$ cat src/rtl/alu_exec_unit.sv
// Execute-stage ALU: RV32I ops in one cycle, RV32M multiply (shift-add) and
// divide (restoring) iteratively, result registered behind a valid/ready handshake.
module alu_exec_unit #(
    parameter int XLEN  = 32,
    parameter int CNT_W = $clog2(XLEN) + 1
) (
    input  logic            clk,
    input  logic            rst_n,
    input  logic            in_valid,
    output logic            in_ready,
    input  logic [1:0]      ALUOp,
    input  logic [2:0]      funct3,
    input  logic            op5,
    input  logic            funct7_5,
    input  logic            funct7_0,
    input  logic [XLEN-1:0] src_a,
    input  logic [XLEN-1:0] src_b,
    output logic            out_valid,
    input  logic            out_ready,
    output logic [XLEN-1:0] result,
    output logic            zero,
    output logic            busy
);
    localparam int SH_W = $clog2(XLEN);

    typedef enum logic [1:0] {S_IDLE, S_MUL, S_DIV, S_DONE} state_e;
    typedef enum logic [4:0] {
        OP_ADD, OP_SUB, OP_SLL, OP_SLT, OP_SLTU, OP_XOR, OP_SRL, OP_SRA, OP_OR, OP_AND,
        OP_MUL, OP_MULH, OP_MULHSU, OP_MULHU, OP_DIV, OP_DIVU, OP_REM, OP_REMU
    } op_e;

    state_e            state_q, state_d;
    logic [XLEN-1:0]   result_q, result_d;
    logic              zero_q, zero_d;
    logic [XLEN-1:0]   p_hi_q, p_hi_d, p_lo_q, p_lo_d, mcand_q, mcand_d;
    logic              neg_q, neg_d, hi_sel_q, hi_sel_d;
    logic [CNT_W-1:0]  cnt_q, cnt_d;

    op_e               op;
    logic [SH_W-1:0]   shamt;
    logic [XLEN-1:0]   alu_res, mag_a, mag_b, spec_res;
    logic              is_mul, is_div, sgn_a, sgn_b, want_hi, a_neg, b_neg, div0, ovf, accept;

    always_comb begin
        op = OP_ADD;
        if (ALUOp == 2'b01) begin
            op = OP_SUB;
        end else if (ALUOp == 2'b10) begin
            if (op5 && funct7_0) begin
                case (funct3)
                    3'b000:  op = OP_MUL;
                    3'b001:  op = OP_MULH;
                    3'b010:  op = OP_MULHSU;
                    3'b011:  op = OP_MULHU;
                    3'b100:  op = OP_DIV;
                    3'b101:  op = OP_DIVU;
                    3'b110:  op = OP_REM;
                    default: op = OP_REMU;
                endcase
            end else begin
                case (funct3)
                    3'b000:  op = (op5 && funct7_5) ? OP_SUB : OP_ADD;
                    3'b001:  op = OP_SLL;
                    3'b010:  op = OP_SLT;
                    3'b011:  op = OP_SLTU;
                    3'b100:  op = OP_XOR;
                    3'b101:  op = funct7_5 ? OP_SRA : OP_SRL;
                    3'b110:  op = OP_OR;
                    default: op = OP_AND;
                endcase
            end
        end
    end

    assign shamt = src_b[SH_W-1:0];

    always_comb begin
        case (op)
            OP_SUB:  alu_res = src_a - src_b;
            OP_SLL:  alu_res = src_a << shamt;
            OP_SLT:  alu_res = {{(XLEN-1){1'b0}}, ($signed(src_a) < $signed(src_b))};
            OP_SLTU: alu_res = {{(XLEN-1){1'b0}}, (src_a < src_b)};
            OP_XOR:  alu_res = src_a ^ src_b;
            OP_SRL:  alu_res = src_a >> shamt;
            OP_SRA:  alu_res = $signed(src_a) >>> shamt;
            OP_OR:   alu_res = src_a | src_b;
            OP_AND:  alu_res = src_a & src_b;
            default: alu_res = src_a + src_b;
        endcase
    end

    assign is_mul  = op inside {OP_MUL, OP_MULH, OP_MULHSU, OP_MULHU};
    assign is_div  = op inside {OP_DIV, OP_DIVU, OP_REM, OP_REMU};
    assign sgn_a   = op inside {OP_MUL, OP_MULH, OP_MULHSU, OP_DIV, OP_REM};
    assign sgn_b   = op inside {OP_MUL, OP_MULH, OP_DIV, OP_REM};
    assign want_hi = op inside {OP_MULH, OP_MULHSU, OP_MULHU, OP_REM, OP_REMU};
    assign a_neg   = sgn_a & src_a[XLEN-1];
    assign b_neg   = sgn_b & src_b[XLEN-1];
    assign mag_a   = a_neg ? -src_a : src_a;
    assign mag_b   = b_neg ? -src_b : src_b;
    assign div0    = (src_b == '0);
    assign ovf     = sgn_b && (src_a == {1'b1, {(XLEN-1){1'b0}}}) && (src_b == '1);
    assign spec_res = div0 ? (want_hi ? src_a : '1) : (want_hi ? '0 : src_a);

    // One iteration step; p_hi/p_lo hold {partial product, multiplier} or {remainder, quotient}.
    logic [XLEN:0]     mul_sum, div_sh, div_diff;
    logic [2*XLEN-1:0] mul_shift, mul_fix;
    logic [XLEN-1:0]   it_hi, it_lo, div_pick, div_fix, fin_res;

    assign mul_sum   = p_lo_q[0] ? ({1'b0, p_hi_q} + {1'b0, mcand_q}) : {1'b0, p_hi_q};
    assign mul_shift = {mul_sum, p_lo_q[XLEN-1:1]};
    assign div_sh    = {p_hi_q, p_lo_q[XLEN-1]};
    assign div_diff  = div_sh - {1'b0, mcand_q};

    always_comb begin
        if (state_q == S_MUL) begin
            it_hi = mul_shift[2*XLEN-1:XLEN];
            it_lo = mul_shift[XLEN-1:0];
        end else if (!div_diff[XLEN]) begin
            it_hi = div_diff[XLEN-1:0];
            it_lo = {p_lo_q[XLEN-2:0], 1'b1};
        end else begin
            it_hi = div_sh[XLEN-1:0];
            it_lo = {p_lo_q[XLEN-2:0], 1'b0};
        end
    end

    assign mul_fix  = neg_q ? -{it_hi, it_lo} : {it_hi, it_lo};
    assign div_pick = hi_sel_q ? it_hi : it_lo;
    assign div_fix  = neg_q ? -div_pick : div_pick;
    assign fin_res  = (state_q == S_MUL)
                    ? (hi_sel_q ? mul_fix[2*XLEN-1:XLEN] : mul_fix[XLEN-1:0]) : div_fix;

    assign in_ready  = (state_q == S_IDLE) || (state_q == S_DONE && out_ready);
    assign accept    = in_valid && in_ready;
    assign out_valid = (state_q == S_DONE);
    assign busy      = (state_q == S_MUL) || (state_q == S_DIV);
    assign result    = result_q;
    assign zero      = zero_q;

    always_comb begin
        state_d  = state_q;
        result_d = result_q;
        zero_d   = zero_q;
        p_hi_d   = p_hi_q;
        p_lo_d   = p_lo_q;
        mcand_d  = mcand_q;
        neg_d    = neg_q;
        hi_sel_d = hi_sel_q;
        cnt_d    = cnt_q;
        if (busy) begin
            p_hi_d = it_hi;
            p_lo_d = it_lo;
            cnt_d  = cnt_q + CNT_W'(1);
            if (cnt_q == CNT_W'(XLEN - 1)) begin
                state_d  = S_DONE;
                result_d = fin_res;
                zero_d   = (fin_res == '0);
            end
        end else if (accept) begin
            hi_sel_d = want_hi;
            cnt_d    = '0;
            p_hi_d   = '0;
            if (is_mul) begin
                state_d = S_MUL;
                mcand_d = mag_a;
                p_lo_d  = mag_b;
                neg_d   = a_neg ^ b_neg;
            end else if (is_div && !div0 && !ovf) begin
                state_d = S_DIV;
                mcand_d = mag_b;
                p_lo_d  = mag_a;
                neg_d   = want_hi ? a_neg : (a_neg ^ b_neg);
            end else begin
                state_d  = S_DONE;
                result_d = is_div ? spec_res : alu_res;
                zero_d   = ((is_div ? spec_res : alu_res) == '0);
            end
        end else if (state_q == S_DONE && out_ready) begin
            state_d = S_IDLE;
        end
    end

    always_ff @(posedge clk) begin
        if (!rst_n) begin
            state_q  <= S_IDLE;
            result_q <= '0;
            zero_q   <= 1'b0;
            p_hi_q   <= '0;
            p_lo_q   <= '0;
            mcand_q  <= '0;
            neg_q    <= 1'b0;
            hi_sel_q <= 1'b0;
            cnt_q    <= '0;
        end else begin
            state_q  <= state_d;
            result_q <= result_d;
            zero_q   <= zero_d;
            p_hi_q   <= p_hi_d;
            p_lo_q   <= p_lo_d;
            mcand_q  <= mcand_d;
            neg_q    <= neg_d;
            hi_sel_q <= hi_sel_d;
            cnt_q    <= cnt_d;
        end
    end
endmodule

$ cat config.mk
export PLATFORM = ihp-sg13g2
export DESIGN_NAME = alu_exec_unit
export DESIGN_NICKNAME = d
export VERILOG_FILES = /design/src/rtl/alu_exec_unit.sv
export SDC_FILE = /design/constraint.sdc
export NUM_CORES = 1
export LEC_CHECK = 0
export ABC_AREA = 1
export BUFFER_PORTS_ARGS = -buffer_cell sg13g2_buf_4
export CAP_MARGIN = 0
export CORE_MARGIN = 20
export CORE_UTILIZATION = 50
export DETAILED_ROUTE_END_ITERATION = 8
export HOLD_SLACK_MARGIN = 0.06
export PLACE_DENSITY_LB_ADDON = 0.25
export REMOVE_ABC_BUFFERS = 1
export SYNTH_ARGS = -nofsm -noshare
export SYNTH_HDL_FRONTEND = slang
export SYNTH_SLANG_ARGS = --single-unit
export TNS_END_PERCENT = 50
$ cat constraint.sdc
create_clock -name clk -period 7.7 [get_ports clk]
set_input_delay 1.925 -clock clk [delete_from_list [all_inputs] [get_ports clk]]
set_output_delay 1.925 -clock clk [all_outputs]
set_load 0.005 [all_outputs]
== Word-level counts from Yosys, hierarchy flattened ==
Index checks and enable logic that the tools add are counted.
Storage, ports and cells
  input bits: 76
  bits in registers: 139
  logic and storage cells: 148
  output and inout port bits: 36
Cells by class
  magnitude comparators: 2
  bitwise logic cells: 7
  add/subtract/negate cells: 9
  shift operators: 3
  equal/unequal tests: 34
  reduce and logical (&&, ||, !) cells: 31
  multiplexer cells: 53
Operator list (count)
  two-way mux 32 bit: 26
  case mux 32 bit (9 select lines): 1
  logical NOT 32 bit: 3
  negator 32 bit: 3
  equality test 32 bit (second input constant): 2
  < comparator 32 bit: 2
  two-way mux 64 bit: 1
  negator 64 bit: 1
  equality test 5 x 4 -> 1 bit (second input constant): 8
  case mux 5 bit (7 select lines): 1
  adder 32 x 32 -> 33 bit: 1
  two-way mux 33 bit: 1
  subtractor 33 x 32 -> 33 bit: 1
  adder 32 bit: 1
  AND 32 bit: 1
  bitwise OR 32 bit: 1
  << shifter 32 x 5 -> 32 bit: 1
  right shift 32 x 5 -> 32 bit: 1
  >>> shifter 32 x 5 -> 32 bit: 1
  subtractor 32 bit: 1
  bitwise XOR 32 bit: 1
  case mux 4 bit (7 select lines): 1
  equality test 5 x 3 -> 1 bit (second input constant): 4
  two-way mux 5 bit: 3
  30 further kinds: 72

== Logic depth before layout (Yosys ltp) ==
Gate-level depths: netlist of run 1.
  word-level depth: 16
  mapped depth: 61
  mapped depth without buffers: 57

== Least setup slack after synthesis of run 1 ==
OpenSTA, ideal clock, no wires.
  kind: input -> register
  from: input port src_a[1]
  to: register zero_q, in the netlist zero
  buffers on the path: 1
  arrival time: 5601 ps
  stages on the path: 49
  setup time: 122 ps
  path slack: 1978 ps
  required time: 7578 ps
  cells stage by stage: buf_4 -> nand2_1 -> nand2_2 -> a21oi_2 -> a21oi_1 -> o21ai_1 -> a21oi_1 -> o21ai_1 -> a21oi_1 -> o21ai_1 -> a21oi_1 -> inv_1 -> a21oi_2 -> nor2_1 -> nor2_1 -> a21oi_1 -> a21o_1 -> nor2_2 -> (+13 left out) -> nand2_1 -> nand2_2 -> o21ai_1 -> nand2_2 -> nand3b_1 -> nand2b_1 -> xnor2_1 -> nand2_1 -> nand2b_1 -> nand2_1 -> nand2_1 -> nor2_1 -> nand2_1 -> nor2_1 -> nand2_1 -> nor2_1 -> nor2_1 -> a21oi_2
On the way
  cells in the longest elaborated chain, start to end: 8
  elaborated cells on any way between the ends: 27
  classes of those cells: add/sub: 2; order compare: 2; eq/ne: 2; shift: 3; mux: 9; bitwise: 3; reduce/logical: 6
RTL lines
  start, declared: line 16  | input logic [XLEN-1:0] src_a,
  adder 32 bit, or another cell as far along: line 88  | default: alu_res = src_a + src_b;
  case mux 32 bit (9 select lines) / two-way mux 32 bit (equally long branches): line 78, 103
  two-way mux 32 bit: line 177  | zero_d = ((is_div ? spec_res : alu_res) == '0);
  logical NOT 32 bit: line 177
  two-way mux 1 bit: line 169  | end else if (is_div && !div0 && !ovf) begin
  two-way mux 1 bit: line 164  | if (is_mul) begin
  two-way mux 1 bit: line 160  | end else if (accept) begin
  two-way mux 1 bit: line 151  | if (busy) begin
  end signal, assigned: line 198  | zero_q <= zero_d;
  end, declared: line 34  | logic zero_q, zero_d;
Several ways; a longest one is shown, not always the timed one. The select of a mux whose other input is x is not followed.
A chain may end at the register's enable or synchronous reset.

== Worst setup path after layout of run 1 ==
  from: input port src_b[1]
  to: register result_q[0], in the netlist result[0]
On the way
  cells in the longest elaborated chain, start to end: 7
  elaborated cells on any way between the ends: 21
  classes of those cells: order compare: 2; eq/ne: 2; shift: 3; mux: 7; reduce/logical: 7
RTL lines
  start, declared: line 17  | input logic [XLEN-1:0] src_b,
  < comparator 32 bit, or another cell as far along: line 82  | OP_SLTU: alu_res = {{(XLEN-1){1'b0}}, (src_a < src_b)};
  case mux 32 bit (9 select lines) / two-way mux 32 bit (equally long branches): line 78, 103
  two-way mux 32 bit: line 176  | result_d = is_div ? spec_res : alu_res;
  two-way mux 32 bit: line 169
  two-way mux 32 bit: line 164
  two-way mux 32 bit: line 160
  two-way mux 32 bit: line 151
  end signal, assigned: line 197  | result_q <= result_d;
  end, declared: line 33  | logic [XLEN-1:0] result_q, result_d;
Several ways; a longest one is shown, not always the timed one. The select of a mux whose other input is x is not followed.

==> results of run 1 <==
-- metal layers --
| metal | global-route usage | up-vias |
|---|---|---|
| Metal2 | 0.3496 | 13225 |
| Metal1 | - | 14224 |
| Metal4 | 0.02625 | 38 |
| Metal3 | 0.2058 | 1680 |
| Metal5 | 0 | - |
-- logic make-up (layout without fill, tap and decap cells) --
kind of cell | Yosys count | in the layout
xor+xnor | 135 | 135
mux | 23 | 23
other cells | 1 | 139
buf+inv | 857 | 970
flops | 139 | 139
simple gates | 1918 | 1918
compound gates | 1146 | 1146
-- placed cells by master, fill, tap and decap left out, drive strengths merged, types with 9 or more instances in the layout --
master  instances
and2           30
buf           459
nor2b          68
mux2           23
nand2b        101
nor3           45
and3            9
o21ai         437
a21oi         535
nand4          46
tiehi         139
a221oi         39
nand3b         28
dfrbpq        139
nor4           13
a21o           40
a22oi          95
xnor2         120
inv           511
nor2          487
nand2         833
nand3         254
xor2           15
-- power by group through the flow --
stage	Clock [W]	Combinational, W	Sequential, W
after floorplan	0	0.00220	0.00125
after global placement	0	0.00322	0.00126
after detailed placement	0	0.00324	0.00126
after CTS	0.00127	0.00326	0.00126
after global routing	0.00131	0.00367	0.00127
final	0.00127	0.00333	0.00126
-- critical path, delay by kind of cell --
family | cells | cell delay [ps]
AO/OA/AOI/OAI | 21 | 2670
AND/OR/NAND/NOR | 24 | 1860
buffers and inverters | 4 | 410
-- layout make-up --
class                           instances  area [µm²]
Tie cell                              139        1009
Timing Repair Buffer                  410        3783
Sequential cell                       139        6809
Clock buffer                           49        2223
Clock inverter                         11       59.88
Inverter                              500        2845
Multi-Input combinational cell       3222       28900
Fill cell                            5313       38080
-- flip-flops by register name (all words and copies together) (netlist names) --
name	cells
p_hi_q	32
mcand_q	32
zero	1
p_lo_q	32
hi_sel_q	1
neg_q	1
state_q	2
result	32
cnt_q	6
-- through the flow --
stage	hold slack, ps	utilization	power (W)	setup WS [ps]	area, µm²
floorplan	250.5	-	0.003454	531.8	39560
global placement	261.2	0.5178	0.004482	999.3	43340
detailed placement	272.3	0.5178	0.004505	875.7	43340
CTS	278.4	0.5451	0.005788	1185	45630
global route	294.7	0.5451	0.006256	527.0	45630
finish	275.5	0.5451	0.005852	1010	45630
-- path summary, 6_finish.rpt --
kind | cells after the start | from | slack, ps | end
max | 49 | src_b[1] | 1010 | result[0]$_SDFFE_PN0P_
min | 1 | cnt_q[5]$_SDFFE_PN0P_ | 280 | cnt_q[5]$_SDFFE_PN0P_
max reg2reg | 54 | p_hi_q[0]$_SDFFE_PN0P_ | 1830 | zero$_SDFFE_PN0P_
min reg2reg | 1 | cnt_q[5]$_SDFFE_PN0P_ | 280 | cnt_q[5]$_SDFFE_PN0P_
==> reports/qor.csv, run 1 <==
metric;value;unit
status;finished, violations left;
failed_checks;max-fanout violations;
metal2Wirelength;55450;µm
hp-class;flop to flop;
synth_xor_area_frac;0.04602;
fmax;149.5;MHz
setup_violations;0;
grt_max_degree;17;
worst_path_max_delay_cell;nand2_1;
synthDistinctLibCells;37;
yosysTopAreaCellShare;0.1599;
coreArea;83700;µm²
cp.arrival;6840;ps
dr_wl_metal4;16420;µm
final_antenna_net_count;0;
p_switching;0.002705;W
p_int;0.003145;W
synth.avg_cell_area;10.09;µm²
antenna_found_initial;0;
start_util;0.5088;
final.setup_skew;35.69;ps
dp.cells;4410;
crit_type;input pin to flop;
rsz0062_at_grt;false;
postCtsSetupBuffers;0;
hold_viol;0;
drv_fanout;1;
dieWidth;331.8;µm
port_buffers;111;
vdd_ir_drop_max;0.005688;V
period_needed;6690;ps
post-synth-top-count-cell;nand2_1;
antenna_cells;0;
taps;0;
ys_seq_elements;139;
route.detailed.drc;0;
path_common_cell;o21ai_1;
insertion_delay;310;ps
synthTopCellsByCount;783 x nand2_1, 524 x a21oi_1, 473 x nor2_1;
syn_area;42590;µm²
root_buffer;buf_16;
grt_pass1_wl;183800;µm
worst_pin_slew;627.6;ps
seq_area_frac_synth;0.1599;
tritoncts;built;
ctsHoldBuffers;0;
cts_max_level;5;
dr_wl_metal3;49810;µm
synth.area.top_cells;dfrbpq_1 16%, nand2_1 13%, a21oi_1 11%;
clk_pin_slew;20;ps
end_kind;flop;
area_growth;7.136;%
cp_max_fo;8;
io_pins;112;
drt-total-wl;122000;µm
routed_via_density;6.525;
synth_top_area_cell;dfrbpq_1;
num_rows;76;
slew_headroom;0.7497;
num_vias;29167;
p_leak;2525;nW
layout.nets;4537;
wl_per_cell;27.29;µm
gp_congestion;0.6687;
drv_cap;0;
die_h;331.8;µm
grt.overflow.total;0;
p_clk_frac;0.216;
slew_violations;0;
synthMuxAreaShare;0.009800;
p_seq_frac;0.215;
clock-sinks;139;
setup.worst_path.start_class;input pin;
dr.pass1.iters;5;
fin_crit_sh;0.8689;
grtUsageTotal;0.1410;
cts_buffers;49;
ctsResizeCount;0;
grt_pass1_vias;27037;
ctsLongestPathBuffers;3;
synth_comb_area_leader;simple AND/OR/NAND/NOR gates;
drive_gt1_frac;0.06264;
synth_compound_area_frac;0.2579;
dr.max_layer_used;Metal5;
p_sw_frac;0.4622;
setup_tns;0;ps
critPathMaxStageDelay;250;ps
synth-simple-area-share;0.3648;
stdcell_count;4470;
ys.flop_type;dfrbpq_1;
comb_power_share;0.569;
die_area;110100;µm²
synthCells;4219;
drt_first_iter_violations;2437;
ys_warn_count;1;
power_density;128.3;nW/µm²
dp_hpwl;103600;µm
required;7850;ps
No activity file was read; power rests on OpenSTA's default activity.
==> run 2: changes to the inputs <==
clock period = 7.9 ns   (was 7.7 ns; I/O delays follow)
==> run 2 against run 1 <==
Effect of this change:
- the flow still finishes with violations (max-fanout violations)
- hold slack worse by 7.5 ps
- first-iteration DRC count down 5.7%
- via count down 0.17%
- die area unchanged
- critical path depth unchanged
- largest power group unchanged
==> reports/qor.csv, run 2 (synthesis gave the netlist of run 1 again) <==
metric;value;unit;change
cp_max_fo;6;;-2
final.setup_skew;23.60;ps;-12.09 ps
io_pins;112;;unchanged
fin_area;45610;µm²;about the same
grt_pass1_vias;26958;;-0.29%
mostFrequentLayoutCell;nand2_1;;
dieWidth;331.8;µm;unchanged
ctsHoldBuffers;0;;unchanged
worst_pin_slew;635.9;ps;+8.245 ps
hold_viol;0;;unchanged
area_growth;7.098;%;about the same
final_antenna_net_count;0;;unchanged
slew_violations;0;;unchanged
cts_buffers;49;;unchanged
ctsLongestPathBuffers;3;;unchanged
status;finished, violations left;;
antenna_cells;0;;unchanged
grt.overflow.total;0;;unchanged
period_needed;6679;ps;
tritoncts;built;;
p_leak;2514;nW;-0.43%
root_buffer;buf_16;;
wl_per_cell;27.23;µm;-0.23%
taps;0;;unchanged
comb_power_share;0.570;;about the same
die_area;110100;µm²;unchanged
drive_gt1_frac;0.06244;;-0.0001958
coreArea;83700;µm²;unchanged
grtUsageTotal;0.1394;;-0.001589
clk_pin_slew;20;ps;about the same
clock-sinks;139;;unchanged
drv_cap;0;;unchanged
critPathMaxStageDelay;210;ps;-40 ps
p_sw_frac;0.4606;;-0.001561
mostFrequentLayoutCells;783 x nand2_1, 524 x a21oi_1, 475 x inv_1, 473 x nor2_1, 437 x o21ai_1;;
drt-total-wl;121700;µm;-0.28%
num_vias;29116;;-0.17%
port_buffers;111;;unchanged
path_common_cell;o21ai_1;;
die_h;331.8;µm;unchanged
gp_congestion;0.6662;;-0.37%
num_rows;76;;unchanged
start_util;0.5088;;unchanged
p_switching;0.002621;W;-3.1%
p_clk_frac;0.215;;about the same
crit_type;input pin to flop;;
dr.pass1.iters;6;;+1
ctsResizeCount;0;;unchanged
antenna_found_initial;0;;unchanged
p_seq_frac;0.216;;about the same
setup_violations;0;;unchanged
hp-class;flop to flop;;
failed_checks;max-fanout violations;;
insertion_delay;310;ps;about the same
grt_max_degree;17;;unchanged
setup_tns;0;ps;unchanged
drt_first_iter_violations;2297;;-5.7%
layout.nets;4535;;-0.044%
fin_crit_sh;0.8454;;
p_int;0.003066;W;-2.5%
setup.worst_path.start_class;input pin;;
rsz0062_at_grt;false;;
required;8080;ps;+230 ps
cp.arrival;6860;ps;+20 ps
dp_hpwl;103700;µm;about the same
end_kind;flop;;
slew_headroom;0.7464;;-0.003289
worst_path_max_delay_cell;buf_1;;
cts_max_level;5;;unchanged
fmax;149.7;MHz;
power_density;124.7;nW/µm²;-2.7%
grt_pass1_wl;181900;µm;-1.0%
drv_fanout;1;;unchanged
postCtsSetupBuffers;0;;unchanged
routed_via_density;6.517;;-0.13%
vdd_ir_drop_max;0.006665;V;+17%
route.detailed.drc;0;;unchanged
placed_area;43330;µm²;about the same
[run 2: cell count changes in the layout (fill, tap and decap cells not counted), sizes merged]
cell and change:
buf -2
[run 2: worst max-delay path, delay by kind of cell]
family / cells / cell delay (ps)
buffers and inverters: 3 / 360
AOI/OAI and AO/OA: 20 / 2490
and+or+nand+nor: 26 / 2030
[run 2: worst paths after layout]
path | startpoint | end | slack (ps) | depth (start not counted)
max | src_b[1] | zero$_SDFFE_PN0P_ | 1220 | 49
min | cnt_q[5]$_SDFFE_PN0P_ | cnt_q[5]$_SDFFE_PN0P_ | 270 | 1
max reg2reg | p_hi_q[0]$_SDFFE_PN0P_ | zero$_SDFFE_PN0P_ | 2040 | 53
min reg2reg | cnt_q[5]$_SDFFE_PN0P_ | cnt_q[5]$_SDFFE_PN0P_ | 270 | 1
[run 2: area by class of cell]
| type | instances | area (µm²) |
|---|---|---|
| clock inverter | 11 | 59.88 |
| inverter | 500 | 2845 |
| fill | 5381 | 38090 |
| timing repair buffer | 408 | 3767 |
| clock buffer | 49 | 2223 |
| tie | 139 | 1009 |
| sequential | 139 | 6809 |
| multi-input combinational | 3222 | 28900 |
[run 2: stage by stage]
step	util	std cells	power, W	hold slack [ps]	setup WS, ps
after floorplan	-	4000	0.003366	250.5	681.8
after global placement	0.5176	4408	0.004367	266.3	1196
after detailed placement	0.5176	4408	0.004394	268.9	1054
after CTS	0.5449	4468	0.005638	274.3	1369
after global routing	0.5449	4468	0.006083	286.3	839.8
final	0.5449	4468	0.005689	268.0	1221
[run 2: per-layer routing]
layer,vias up,global-route usage,wire [µm],share of wire
Metal1,14219,-,-,-
Metal2,13125,0.3429,55190,0.45
Metal3,1731,0.2040,49920,0.41
Metal4,41,0.02770,16280,0.13
Metal5,-,0.0002154,261,0.0021
[run 2: power groups by stage]
stage / clock, W / combinational, W / sequential (W)
final: 0.00122 / 0.00324 / 0.00123
after detailed placement: 0 / 0.00316 / 0.00123
after floorplan: 0 / 0.00215 / 0.00122
after global routing: 0.00126 / 0.00359 / 0.00124
after CTS: 0.00122 / 0.00319 / 0.00123
after global placement: 0 / 0.00314 / 0.00123
